File: src/rtl/mc_control_fsm.sv
// Multicycle RV32 main controller: Moore sequencing FSM with combinational
// ALU and immediate decoders, a sticky illegal-opcode flag and a retire counter.
module mc_control_fsm #(
  parameter int INSTRET_W = 32
) (
  input  logic                 clk,
  input  logic                 reset,
  input  logic [6:0]           op,
  input  logic [2:0]           funct3,
  input  logic                 funct7b5,
  input  logic                 Zero,
  output logic [1:0]           ResultSrc,
  output logic [1:0]           ImmSrc,
  output logic [2:0]           ALUControl,
  output logic [1:0]           ALUSrcA,
  output logic [1:0]           ALUSrcB,
  output logic                 AdrSrc,
  output logic                 RegWrite,
  output logic                 IRWrite,
  output logic                 PCWrite,
  output logic                 MemWrite,
  output logic [3:0]           state,
  output logic                 illegal,
  output logic [INSTRET_W-1:0] instret
);

  // state    | meaning
  // FETCH    | read instr at PC, PC <= PC+4
  // DECODE   | read regs, form branch target
  // MEMADR   | rs1 + imm address
  // MEMREAD  | load data read
  // MEMWB    | load writeback
  // MEMWRITE | store data write
  // EXECR    | R-type ALU op
  // EXECI    | I-type ALU op
  // ALUWB    | ALU result writeback
  // JAL      | PC <= target, link = OldPC+4
  // BEQ      | compare, conditional PC write
  typedef enum logic [3:0] {
    S_FETCH    = 4'd0,
    S_DECODE   = 4'd1,
    S_MEMADR   = 4'd2,
    S_MEMREAD  = 4'd3,
    S_MEMWB    = 4'd4,
    S_MEMWRITE = 4'd5,
    S_EXECR    = 4'd6,
    S_ALUWB    = 4'd7,
    S_EXECI    = 4'd8,
    S_JAL      = 4'd9,
    S_BEQ      = 4'd10
  } state_t;

  localparam logic [6:0] OP_LW  = 7'b0000011;
  localparam logic [6:0] OP_SW  = 7'b0100011;
  localparam logic [6:0] OP_R   = 7'b0110011;
  localparam logic [6:0] OP_I   = 7'b0010011;
  localparam logic [6:0] OP_JAL = 7'b1101111;
  localparam logic [6:0] OP_BEQ = 7'b1100011;

  state_t     state_q, state_d;
  logic       op_legal;
  logic       retire;
  logic [1:0] alu_op;
  logic       pc_update, branch;
  logic       reg_write_s, ir_write_s, mem_write_s;

  always_ff @(posedge clk or posedge reset) begin
    if (reset) state_q <= S_FETCH;
    else       state_q <= state_d;
  end

  always_comb begin
    op_legal = 1'b0;
    case (op)
      OP_LW, OP_SW, OP_R, OP_I, OP_JAL, OP_BEQ: op_legal = 1'b1;
      default:                                 op_legal = 1'b0;
    endcase
  end

  always_comb begin
    state_d = S_FETCH;
    case (state_q)
      S_FETCH:  state_d = S_DECODE;
      S_DECODE: begin
        case (op)
          OP_LW, OP_SW: state_d = S_MEMADR;
          OP_R:         state_d = S_EXECR;
          OP_I:         state_d = S_EXECI;
          OP_JAL:       state_d = S_JAL;
          OP_BEQ:       state_d = S_BEQ;
          default:      state_d = S_FETCH;
        endcase
      end
      S_MEMADR:   state_d = (op == OP_LW) ? S_MEMREAD : S_MEMWRITE;
      S_MEMREAD:  state_d = S_MEMWB;
      S_MEMWB:    state_d = S_FETCH;
      S_MEMWRITE: state_d = S_FETCH;
      S_EXECR:    state_d = S_ALUWB;
      S_EXECI:    state_d = S_ALUWB;
      S_ALUWB:    state_d = S_FETCH;
      S_JAL:      state_d = S_ALUWB;
      S_BEQ:      state_d = S_FETCH;
      default:    state_d = S_FETCH;
    endcase
  end

  always_comb begin
    ResultSrc   = 2'b00;
    ALUSrcA     = 2'b00;
    ALUSrcB     = 2'b00;
    AdrSrc      = 1'b0;
    alu_op      = 2'b00;
    pc_update   = 1'b0;
    branch      = 1'b0;
    reg_write_s = 1'b0;
    ir_write_s  = 1'b0;
    mem_write_s = 1'b0;
    case (state_q)
      S_FETCH: begin
        ir_write_s = 1'b1;
        ALUSrcB    = 2'b10;
        ResultSrc  = 2'b10;
        pc_update  = 1'b1;
      end
      S_DECODE: begin
        ALUSrcA = 2'b01;
        ALUSrcB = 2'b01;
      end
      S_MEMADR: begin
        ALUSrcA = 2'b10;
        ALUSrcB = 2'b01;
      end
      S_MEMREAD: AdrSrc = 1'b1;
      S_MEMWB: begin
        ResultSrc   = 2'b01;
        reg_write_s = 1'b1;
      end
      S_MEMWRITE: begin
        AdrSrc      = 1'b1;
        mem_write_s = 1'b1;
      end
      S_EXECR: begin
        ALUSrcA = 2'b10;
        alu_op  = 2'b10;
      end
      S_EXECI: begin
        ALUSrcA = 2'b10;
        ALUSrcB = 2'b01;
        alu_op  = 2'b10;
      end
      S_ALUWB: reg_write_s = 1'b1;
      S_JAL: begin
        ALUSrcA   = 2'b01;
        ALUSrcB   = 2'b10;
        pc_update = 1'b1;
      end
      S_BEQ: begin
        ALUSrcA = 2'b10;
        alu_op  = 2'b01;
        branch  = 1'b1;
      end
      default: ;
    endcase
  end

  // Reset asserts asynchronously mid-cycle; gate enables so FETCH defaults
  // cannot leak a write while reset is held.
  assign RegWrite = reg_write_s & ~reset;
  assign IRWrite  = ir_write_s  & ~reset;
  assign MemWrite = mem_write_s & ~reset;
  assign PCWrite  = (pc_update | (branch & Zero)) & ~reset;

  always_comb begin
    ImmSrc = 2'b00;
    case (op)
      OP_SW:   ImmSrc = 2'b01;
      OP_BEQ:  ImmSrc = 2'b10;
      OP_JAL:  ImmSrc = 2'b11;
      default: ImmSrc = 2'b00;
    endcase
  end

  always_comb begin
    ALUControl = 3'b000;
    case (alu_op)
      2'b00: ALUControl = 3'b000;
      2'b01: ALUControl = 3'b001;
      default: begin
        case (funct3)
          3'b000:  ALUControl = (op[5] & funct7b5) ? 3'b001 : 3'b000;
          3'b010:  ALUControl = 3'b101;
          3'b110:  ALUControl = 3'b011;
          3'b111:  ALUControl = 3'b010;
          default: ALUControl = 3'b000;
        endcase
      end
    endcase
  end

  // Every retiring state exits straight to FETCH, so retire = in that state.
  assign retire = (state_q == S_MEMWB) || (state_q == S_MEMWRITE) ||
                  (state_q == S_ALUWB) || (state_q == S_BEQ);

  always_ff @(posedge clk or posedge reset) begin
    if (reset) begin
      illegal <= 1'b0;
      instret <= '0;
    end else begin
      if (state_q == S_DECODE && !op_legal) illegal <= 1'b1;
      if (retire) instret <= instret + INSTRET_W'(1);
    end
  end

  assign state = state_q;

endmodule

File: config.mk
export PLATFORM = asap7
export DESIGN_NAME = mc_control_fsm
export DESIGN_NICKNAME = d
export VERILOG_FILES = /design/src/rtl/mc_control_fsm.sv
export SDC_FILE = /design/constraint.sdc
export NUM_CORES = 1
export LEC_CHECK = 0
export BUFFER_PORTS_ARGS = -buffer_cell BUFx2_ASAP7_75t_R
export CAP_MARGIN = 20
export CORE_UTILIZATION = 25
export CORNER = BC
export DETAILED_ROUTE_END_ITERATION = 8
export REMOVE_ABC_BUFFERS = 1
export SYNTH_ARGS = -nofsm -noshare
export SYNTH_HDL_FRONTEND = slang
export SYNTH_SLANG_ARGS = --single-unit
File: constraint.sdc
# times in ps, capacitances in fF
create_clock -name clk -period 680 [get_ports clk]
set_input_delay 170 -clock clk [delete_from_list [all_inputs] [get_ports clk]]
set_output_delay 170 -clock clk [all_outputs]
set_load 2 [all_outputs]
* Yosys cells after proc, flatten, opt, wreduce, memory -nomap -nowiden
Index checks and enable logic that the tools add are counted.
Widths: inputs -> output; s select.
** Storage, ports and cells
- Register bits :: 37
- Bits in latches :: 0
- Bits in writable memories :: 0
- Memory bits (read-only) :: 0
- Input bits :: 14
- Output and inout port bits :: 53
- Word-level logic and storage cells :: 68
- Memories kept :: 0
** Cells by class
- Add/sub/neg operators :: 1
- Multiply operators :: 0
- Divide/modulo/power cells :: 0
- Magnitude comparators :: 0
- Equal/unequal tests :: 20
- Shifts and indexed selects :: 0
- Mux-type cells :: 18
- Bitwise logic cells :: 8
- Reductions and logical operators :: 18
** Operators by type and width (count)
- $pmux 4 s5 :: 2
- $add 32x1->32 const B :: 1
- $eq 4x3->1 const B :: 4
- $pmux 2 s2 :: 4
- $eq 7x6->1 const B :: 2
- $eq 7x7->1 const B :: 2
- $eq 4x4->1 const B :: 3
- $pmux 3 s4 :: 1
- $reduce_or 2->1 :: 6
- $eq 4x2->1 const B :: 2
- $mux 1 :: 8
- $eq 7x2->1 const B :: 1
- $eq 7x5->1 const B :: 1
- $and 1x1->1 :: 6
- $eq 3x3->1 const B :: 2
- $pmux 2 s3 :: 1
- $pmux 3 s2 :: 1
- $reduce_or 3->1 :: 2
- $reduce_or 6->1 :: 1
- $eq 4x1->1 const B :: 1
- $logic_not 4->1 :: 1
- $reduce_or 4->1 :: 1
- $eq 3x2->1 const B :: 1
- $logic_not 3->1 :: 1
- 8 further kinds :: 10

* Logic depth before layout (Yosys ltp)
Gate-level depths: netlist (run 1).
- Depth in word-level cells :: 5
- Depth in mapped cells :: 7

* Worst setup path before layout (run 1)
Ideal clock, no wire load.
- Path type :: input port to output port
- Start point :: in reset
- End point :: out IRWrite
- Arrival :: 295.6 ps
- Required time :: 510.0 ps
- Setup slack :: 214.4 ps
- Stages on the path :: 2
- Path buffers :: 0
- Path through :: INVx1 > AND3x1
** Between the ends
- Word-level cells in the longest chain between the ends :: 2
** Ends and longest elaborated chain
- start: declaration :: RTL line 7 : input logic reset,
- $not 1->1 :: RTL line 169 : assign IRWrite = ir_write_s & ~reset;
- $and 1x1->1 :: RTL line 169
- end: declaration :: RTL line 19 : output logic IRWrite,
Every way passes these cells.

* Worst setup path in the final report (run 1)
- Start point :: in reset
- End point :: out MemWrite
** Between the ends
- Word-level cells in the longest chain between the ends :: 2
** Ends and longest elaborated chain
- $not 1->1 :: RTL line 170 : assign MemWrite = mem_write_s & ~reset;
- $and 1x1->1 :: RTL line 170
- end: declaration :: RTL line 21 : output logic MemWrite,
Every way passes these cells.

==> results of run 1 <==
-- kinds of logic (layout without fill, tap and decap cells) --
family / Yosys count / count (layout) / share of synthesized area
AO/OA/AOI/OAI: 25 / 25 / 0.0832
XOR/XNOR: 33 / 33 / 0.160
adder cells (fa/ha/maj): 1 / 1 / 0.00390
buffers and inverters: 51 / 116 / 0.0806
flip-flops: 37 / 37 / 0.417
other: 1 / 37 / 0.00130
AND/OR/NAND/NOR: 90 / 90 / 0.254
-- sequential cells by signal, indices dropped and copies added (netlist names) --
name / flops
illegal: 1
instret: 32
state: 4
-- cells in the mapped netlist, drive strengths merged (3+ instances only) --
cell type,instances
AND4,3
OR4,20
OR3,20
AND5,3
BUF,10
XNOR2,31
DFFASRHQN,37
AND3,11
OA211,3
OA21,4
NAND2,4
AO21,11
INV,41
OR5,5
NOR2,15
AND2,7
-- how the worst max path moves through the flow --
stage	from	to	slack, ps
floorplan	reset	IRWrite	214
detailed placement	reset	MemWrite	230
CTS	reset	MemWrite	230
finish	reset	MemWrite	234
global route	reset	IRWrite	225
global placement	reset	MemWrite	232
-- area by class of cell --
class                           count  area, sq um  area share
Sequential cell                    37         14.0       0.329
Tap cell                           84         2.45      0.0574
Clock buffer                        7        0.919      0.0215
Clock inverter                      1        0.102     0.00239
Tie cell                           37         1.62      0.0379
Multi-Input combinational cell    149         16.9       0.395
Timing Repair Buffer               67         4.90       0.115
Inverter                           41         1.81      0.0424
-- worst max-delay path, cell delays in order --
cell,delay (ps)
BUFx2,12
INVx1,6
BUFx3,39
AND4x1,30
BUFx2,16
-- power breakdown --
part | switching (mW) | internal, mW | leakage, nW
registers | 0.0124 | 0.0576 | 3.78
clock network | 0.0293 | 0.0353 | 0.843
logic | 0.0339 | 0.0356 | 17.2
total | 0.0757 | 0.128 | 21.8
-- per-layer routing --
layer | GRT usage | vias to the layer above | share of wire
M1 | - | 956 | -
M2 | 0.103 | 1357 | 0.38
M3 | 0.0957 | 164 | 0.48
M4 | 0.0266 | 44 | 0.11
M5 | 0.0119 | 0 | 0.039
M6 | 0 | 0 | 0
M7 | 0 | - | 0
-- through the flow --
stage,setup slack [ps],cells,cell area [sq um],utilization
CTS,230,423,42.7,0.326
global placement,232,415,41.7,0.318
global route,225,423,42.7,0.326
detailed placement,230,415,41.7,0.318
floorplan,214,264,34.3,-
finish,234,423,42.7,0.326
==> summary.txt, run 1 <==
Setup path
  – Arr. time, crit path: 276 ps
  – Reg2Reg Capture Point: instret[16]
  – Reg2reg path depth: 5
  – Reg2reg setup slack: 432 ps
  – Startpoint types: input pin
  – CP required: 510 ps
  – Critical Path End Type: output pin
  – Crit-path max FO: 40
  – Crit Reg-Reg Startpoint: state[2]
  – CP Class: in -> out

Floorplan
  – Row count: 42
  – Starting Density: 0.257
  – Core area: 131 sq um
  – Chip width: 13.6 um
  – Die area: 185 sq um
  – Die H: 13.6 um
  – I/O pins: 67

Finish
  – Nets: 352
  – N_diodes: 0
  – P&R area growth vs syn: 26.9%
  – Commonest non-fill, non-tap cell in the layout: BUFx2
  – Layout fillers: 634
  – Commonest cells after routing, fill and taps aside: 66 x BUFx2, 40 x INVx1, 37 x DFFASRHQNx1, 37 x TIEHIx1, 26 x XNOR2x2
  – Share of layout cells above drive strength 1: 0.369

Min path
  – HP Start: instret[31]
  – WHS Endpoint: instret[31]
  – Hold Crit Depth: 2
  – HP Class: reg -> reg

Detailed routing
  – WL M4: 77 um
  – DR vias: 2521
  – Post-DR vias/cell: 5.96
  – TritonRoute pass-1 iters: 2
  – M2 wire length: 270 um
  – Drc violations: 0
  – Routed WL per cell: 1.70 um
  – Iteration-0 DRC Markers: 46
  – M3 wire length: 341 um
  – DRT Wirelength: 717 um
  – Antenna Nets Post-Route: 0

Placement
  – Gpl congestion: 0.511
  – Hpwl dp: 555 um
  – Port Buf Inserts: 66

STA
  – Final setup fails: 0
  – Max-slew headroom: 0.690
  – TNS Setup: 0 ps
  – Layout Skew: 2.74 ps
  – Peak Freq: 2240 MHz
  – Worst Hold Slack: 41.6 ps
  – Tmin final: 446 ps
  – Final hold violation count: 0
  – Worst slew pin tran: 99.2 ps
  – RSZ-0062 raised after global routing: no
  – Slew Viols, Final: 0
  – Fin crit share: 0.655

Clock network
  – Clock Tree Root: BUFx4
  – CTS Buf Count: 5
  – Postcts setup bufs: 0
  – Post-cts resize count: 0
  – TritonCTS clock tree: built
  – Post-CTS Hold Buffers: 0
  – H-tree levels: 2
  – Sink Count: 37
  – Worst skew pair latency: 42 ps
  – Clk buf depth: 2
  – Clock-pin slew on the worst setup and hold paths: 19 ps

Synth
  – Sequential share of the synthesized area: 0.417
  – Post-Syn Instances: 238
  – Largest area contributor in the netlist: DFFASRHQNx1
  – Yosys Warn Count: 1
  – Prevailing post-synth register cell: DFFASRHQNx1
  – Unique masters post-synth: 32
  – Mean Syn Cell Area: 0.141 sq um
  – Asr flop ratio synth: 1.00
  – Seq cells post-synth: 37
  – Synthesized cell area: 33.6 sq um
  – Share of the synthesized area in the top cell type: 0.417
  – Top post-synthesis cells by area: DFFASRHQNx1 42%, XNOR2x2 12%, OR4x1 5.5%

Global route
  – GRT Overall Usage: 0.0485
  – Congestion Overflow GR: 0
  – Largest net degree at the start of global routing: 41
  – Vias in the first global route: 2384
  – First-pass GRT wire length: 1140 um

Pwr
  – Pwr Total: 204 uW
  – Peak supply drop: 0.00132 V
  – Leakage: 21.8 nW
  – PD cells: 4780 mW/mm^2

Flow run
  – MaxCap Viol Count: 0

Outcome
  – Outcome: finished clean
Power figures use the tool's default switching activity.
==> run 2: changes to the inputs <==
- ABC_AREA: default -> 1
- clock period: 680 -> 424 ps (I/O delays scaled with it)
==> run 2 against run 1 <==
  * Combinational power is 80% higher
  * Sequential power up 56%
  * Worst hold slack worse by 3.5 ps
  * Routed wire length up 19%
  * Cell area is 18% higher
  * Sequential share of layout area shrank 5.1 points
  * Cell count rose by 23%
  * Clock skew down 0.29 ps
  * Largest cell class unchanged
  * Highest routed layer unchanged
==> summary.txt, run 2 <==
Outcome
  – Outcome: finished clean

Synth
  – Largest area contributor in the netlist: DFFASRHQNx1
  – Sequential share of the synthesized area: 0.342 (-0.0751)
  – Yosys Warn Count: 1 (unchanged)
  – Top post-synthesis cells by area: DFFASRHQNx1 34%, NOR2x1 16%, NAND2x1 10%
  – Share of the synthesized area in the top cell type: 0.342 (-0.0751)
  – Asr flop ratio synth: 1.00 (unchanged)
  – Unique masters post-synth: 31 (-3.1%)
  – Prevailing post-synth register cell: DFFASRHQNx1
  – Mean Syn Cell Area: 0.128 sq um (-9.3%)
  – Post-Syn Instances: 320 (+34%)
  – Most common cell in the netlist: NOR2x1
  – Synthesized cell area: 41.0 sq um (+22%)
  – Post-synth top cells: 74 x NOR2x1, 50 x INVx1, 49 x NAND2x1
  – Seq cells post-synth: 37 (unchanged)

Placement
  – Gpl congestion: 0.560 (+9.7%)
  – Hpwl dp: 713 um (+28%)
  – Port Buf Inserts: 66 (unchanged)
  – Placed cells: 513 (+24%)

Min path
  – HP Class: reg -> reg
  – Hold Crit Depth: 1 (-1)

Detailed routing
  – Antenna Nets Post-Route: 0 (unchanged)
  – DR vias: 2823 (+12%)
  – Iteration-0 DRC Markers: 86 (+87%)
  – TritonRoute pass-1 iters: 3 (+1)
  – Routed WL per cell: 1.63 um (-3.7%)
  – Drc violations: 0 (unchanged)
  – DRT Wirelength: 850 um (+19%)
  – Post-DR vias/cell: 5.42 (-9.1%)

Clock network
  – CTS Buf Count: 5 (unchanged)
  – Clock-pin slew on the worst setup and hold paths: 18 ps (about the same)
  – Post-cts resize count: 0 (unchanged)
  – Worst skew pair latency: 43 ps (about the same)
  – TritonCTS clock tree: built
  – Clk buf depth: 2 (unchanged)
  – Clock Tree Root: BUFx4
  – H-tree levels: 2 (unchanged)
  – Post-CTS Hold Buffers: 0 (unchanged)
  – Sink Count: 37 (unchanged)
  – Postcts setup bufs: 0 (unchanged)

STA
  – RSZ-0062 raised after global routing: no
  – Peak Freq: 2930 MHz
  – Slew Viols, Final: 0 (unchanged)
  – Final hold violation count: 0 (unchanged)
  – Final setup fails: 0 (unchanged)
  – Fin crit share: 0.805
  – Max-slew headroom: 0.726 (+0.0360)
  – Tmin final: 342 ps
  – Layout Skew: 2.46 ps (-0.287 ps)
  – Worst slew pin tran: 87.7 ps (-11.5 ps)
  – TNS Setup: 0 ps (unchanged)

Floorplan
  – Chip width: 14.8 um (+8.9%)
  – Die area: 219 sq um (+19%)
  – I/O pins: 67 (unchanged)
  – Die H: 14.8 um (+8.9%)
  – Row count: 47 (+12%)
  – Starting Density: 0.254 (-0.00298)
  – Core area: 162 sq um (+23%)

Setup path
  – CP Class: reg -> out
  – Startpoint types: flop
  – Cell repeated most along the worst path: NOR2x1
  – Reg2reg path depth: 7 (+2)
  – CP required: 318 ps (-192 ps)
  – Critical path cell sequence: AND2x4 > NAND2x1 > NOR2x1 > NOR2x1 > INVx1 > AO21x1 > AND2x2 > BUFx2
  – Crit-path max FO: 6 (-85%)
  – Arr. time, crit path: 236 ps (-40 ps)
  – Critical Path End Type: output pin
  – Worst path max stage delay: 71 ps (+32 ps)
  – Slowest stage cell, crit path: DFFASRHQNx1

Finish
  – Layout Cells excl Fill: 521 (+23%)
  – N_diodes: 0 (unchanged)
  – Share of layout cells above drive strength 1: 0.302 (-0.0666)
  – Commonest cells after routing, fill and taps aside: 74 x NOR2x1, 66 x BUFx2, 50 x INVx1
  – Nets: 440 (+25%)
  – P&R area growth vs syn: 23.1%
  – Commonest non-fill, non-tap cell in the layout: NOR2x1
  – Largest register FFs: 32 (unchanged)
  – Final core utilization: 0.312 (-0.0134)
  – Register name with the most flops: instret
  – Layout fillers: 751 (+18%)

Global route
  – GRT Overall Usage: 0.0493 (+0.000820)
  – Largest net degree at the start of global routing: 38 (-7.3%)
  – Vias in the first global route: 2769 (+16%)
  – First-pass GRT wire length: 1350 um (+18%)
  – Congestion Overflow GR: 0 (unchanged)

Flow run
  – MaxCap Viol Count: 0 (unchanged)

Pwr
  – Peak supply drop: 0.00175 V (+32%)
  – Leakage: 25.0 nW (+15%)
  – PD cells: 6480 mW/mm^2 (+36%)
-- run 2: cell count changes after synthesis, sizes merged, moves of 3 or more --
cell   delta
AND5      -3
BUF       -6
INV      +14
NAND2    +51
NAND3    +11
NOR2     +61
NOR3      +3
OR3      -19
OR4      -19
OR5       -5
XNOR2    -31
XOR2     +26
-- run 2: cell families after synthesis --
family          Yosys count  synth area share
compound gates           22            0.0547
xor+xnor                 28             0.110
buf+inv                  59            0.0792
flops                    37             0.342
other cells               1           0.00107
simple gates            173             0.413
-- run 2: worst paths after layout --
path,startpoint,end,slack [ps]
worst max register to register,state[0],instret[16],193
worst max-delay path,state[2],PCWrite,82
min in group asynchronous,reset,state[0],99
worst min register to register,illegal,illegal,38
max in group asynchronous,reset,instret[31],299
worst min-delay path,illegal,illegal,38
-- run 2: layout make-up --
type	instances	area, sq um	share of cell area
clock buffer	6	0.744	0.0147
clock inverter	2	0.146	0.00289
inverter	55	2.62	0.0520
multi-input combinational	223	23.7	0.469
sequential	37	14.0	0.278
tap	94	2.74	0.0543
tie	37	1.62	0.0320
timing repair buffer	67	4.90	0.0970
-- run 2: power by group --
part | switching [mW] | total [mW] | internal (mW)
logic | 0.0736 | 0.125 | 0.0509
registers | 0.0170 | 0.109 | 0.0917
clock network | 0.0477 | 0.0943 | 0.0466
total | 0.138 | 0.328 | 0.189
-- run 2: worst max-delay path: cells and delay by family (launching register included) --
kind                   cells  cell delay [ps]
AOI/OAI and AO/OA          1               16
buffers and inverters      2               23
DFF                        1               71
and+or+nand+nor            5               82
-- run 2: metal layers --
| layer | share of wire | vias to the layer above | global-route usage | routed length [um] |
|---|---|---|---|---|
| M6 | 0 | 0 | 0 | 0 |
| M4 | 0.12 | 26 | 0.0263 | 98 |
| M2 | 0.39 | 1518 | 0.106 | 330 |
| M1 | - | 1131 | - | - |
| M5 | 0.018 | 0 | 0.0105 | 15 |
| M7 | 0 | - | 0 | 0 |
| M3 | 0.48 | 148 | 0.0977 | 406 |
-- run 2: through the flow --
step           cell area [sq um]  hold WS [ps]  setup slack [ps]  power, mW
2_1_floorplan               42.0          35.8              67.8      0.199
3_3_place_gp                49.6          39.1               116      0.236
3_5_place_dp                49.6          37.8               115      0.236
4_1_cts                     50.5          38.7              82.4      0.331
5_1_grt                     50.5          40.2              71.6      0.341
6_report                    50.5          38.1              82.5      0.328
==> run 3: changes to the inputs <==
- ABC_AREA: 1 -> 0
- clock period: 424 -> 310 ps (I/O delays scaled with it)
==> run 3 against run 2 <==
  * Via count decreased by 10%
  * Clock skew about the same
  * Worst hold slack improved by 3.8 ps
  * Clock-buffer cell count grew 2
  * Non-clock buffer count rose by 2
  * Critical path depth shrank 2
  * Routed wire length shrank 14%
  * Sequential power is 39% higher
  * Sequential cell count did not move
  * Die area decreased by 16%
  * Utilization up 1.5 points
  * Global-route usage is essentially flat
  * Critical endpoint unchanged
  * Highest routed layer unchanged
==> summary.txt, run 3 (synthesized netlist as in run 1, its figures left out) <==
Outcome
  – Outcome: finished clean

STA
  – Fin crit share: 0.972
  – Layout Skew: 2.45 ps (-0.00749 ps)
  – Max-slew headroom: 0.696 (-0.0300)
  – Peak Freq: 3320 MHz
  – Tmin final: 301 ps
  – Final hold violation count: 0 (unchanged)
  – Final setup fails: 0 (unchanged)
  – RSZ-0062 raised after global routing: no
  – TNS Setup: 0 ps (unchanged)
  – Slew Viols, Final: 0 (unchanged)
  – Worst slew pin tran: 97.3 ps (+9.60 ps)
  – Final worst-path setup slack: 8.71 ps (-73.8 ps)

Detailed routing
  – DRT Wirelength: 733 um (-14%)
  – DR vias: 2542 (-10%)
  – Routed WL per cell: 1.72 um (+5.7%)
  – Drc violations: 0 (unchanged)
  – TritonRoute pass-1 iters: 2 (-1)
  – Antenna Nets Post-Route: 0 (unchanged)
  – Iteration-0 DRC Markers: 54 (-37%)
  – Post-DR vias/cell: 5.98 (+10%)

Setup path
  – Crit-path max FO: 12 (+6)
  – Startpoint types: flop
  – Worst setup startpoint: state[3]
  – Arr. time, crit path: 224 ps (-12 ps)
  – Critical Path End Type: output pin
  – Reg2reg setup slack: 60 ps (-133 ps)
  – Crit Reg-Reg Startpoint: state[3]
  – CP required: 233 ps (-85 ps)
  – CP Class: reg -> out

Finish
  – Register name with the most flops: instret
  – Nets: 354 (-20%)
  – Register area: 14.0 sq um (unchanged)
  – Layout fillers: 638 (-15%)
  – N_diodes: 0 (unchanged)
  – Commonest non-fill, non-tap cell in the layout: BUFx2
  – Multi-input gate area: 16.9 sq um (-29%)
  – Share of layout cells above drive strength 1: 0.372 (+0.0703)
  – P&R area growth vs syn: 27.7%
  – Commonest cells after routing, fill and taps aside: 67 x BUFx2, 40 x INVx1, 37 x DFFASRHQNx1, 37 x TIEHIx1, 26 x XNOR2x2
  – Largest register FFs: 32 (unchanged)

Min path
  – HP Class: reg -> reg
  – HP Start: instret[31]

Pwr
  – Leakage: 22.3 nW (-11%)
  – Peak supply drop: 0.00249 V (+42%)
  – PD cells: 10600 mW/mm^2 (+64%)

Floorplan
  – Starting Density: 0.257 (+0.00298)
  – Die H: 13.6 um (-8.2%)
  – Chip width: 13.6 um (-8.2%)
  – Row count: 42 (-11%)
  – Core area: 131 sq um (-19%)
  – Die area: 185 sq um (-16%)
  – I/O pins: 67 (unchanged)

Placement
  – Gpl congestion: 0.529 (-5.6%)
  – Hpwl dp: 567 um (-20%)
  – Pre-CTS setup slack: 55.5 ps (-59.5 ps)
  – Port Buf Inserts: 66 (unchanged)

Clock network
  – Sink Count: 37 (unchanged)
  – Post-CTS Hold Buffers: 0 (unchanged)
  – CTS Buf Count: 5 (unchanged)
  – H-tree levels: 2 (unchanged)
  – TritonCTS clock tree: built
  – Worst skew pair latency: 42 ps (about the same)
  – Clk buf depth: 2 (unchanged)
  – Clock-pin slew on the worst setup and hold paths: 17 ps (about the same)
  – Clock Tree Root: BUFx4

Flow run
  – MaxCap Viol Count: 0 (unchanged)

Global route
  – Congestion Overflow GR: 0 (unchanged)
  – GRT Overall Usage: 0.0491 (-0.000266)
  – First-pass GRT wire length: 1170 um (-13%)
  – Vias in the first global route: 2459 (-11%)
  – Largest net degree at the start of global routing: 38 (unchanged)
-- run 3: changes by cell type in the layout (fill, tap and decap cells not counted), sizes merged, moves of 16 or more --
cell / before / now
INV: 57 / 41
NAND2: 55 / 4
NOR2: 76 / 15
OR3: 1 / 20
OR4: 1 / 20
XNOR2: 0 / 31
XOR2: 28 / 2
-- run 3: stage by stage --
| step | utilization | hold slack, ps | power [mW] | cells | area [sq um] |
|---|---|---|---|---|---|
| 6_report | 0.328 | 41.9 | 0.457 | 425 | 42.9 |
| 5_1_grt | 0.328 | 43.9 | 0.474 | 425 | 42.9 |
| 4_1_cts | 0.326 | 42.3 | 0.458 | 423 | 42.7 |
| 3_5_place_dp | 0.318 | 42.0 | 0.311 | 415 | 41.7 |
| 3_3_place_gp | 0.318 | 41.8 | 0.310 | 415 | 41.7 |
| 2_1_floorplan | - | 45.2 | 0.260 | 264 | 34.3 |
-- run 3: repair_timing --
action                                  CTS  global route
resized for setup                         0             0
setup buffers                             0             2
endpoints found under the setup margin    0             1
-- run 3: final timing paths --
path | endpoint | cells after the start
setup / recovery | PCWrite | 6
hold / removal | instret[31] | 2
setup reg to reg | instret[16] | 5
hold reg to reg | instret[31] | 2
max in group asynchronous | instret[27] | 3
min in group asynchronous | state[0] | 3
-- run 3: critical path, stage by stage (launching register included) --
cell and delay, ps:
DFFASRHQNx1 69, AND2x2 33, AND2x2 18, AO21x1 17, AO21x1 16, AND2x2 13
BUFx2 15
-- run 3: metal layers --
layer,track usage,wire (um),vias up
M3,0.0987,358,134
M4,0.0226,65,40
M7,0,0,-
M2,0.107,284,1407
M5,0.0106,25,0
M1,-,-,961
M6,0,0,0
-- run 3: final cells by class --
class                           count  share of cell area
Inverter                           41              0.0421
Clock buffer                        8              0.0244
Timing Repair Buffer               69               0.120
Tie cell                           37              0.0377
Multi-Input combinational cell    149               0.393
Sequential cell                    37               0.327
Tap cell                           84              0.0570
-- run 3: where the power goes --
group	internal [mW]	switching (mW)
Sequential	0.126	0.0259
Clock	0.0860	0.0612
Combinational	0.0802	0.0769
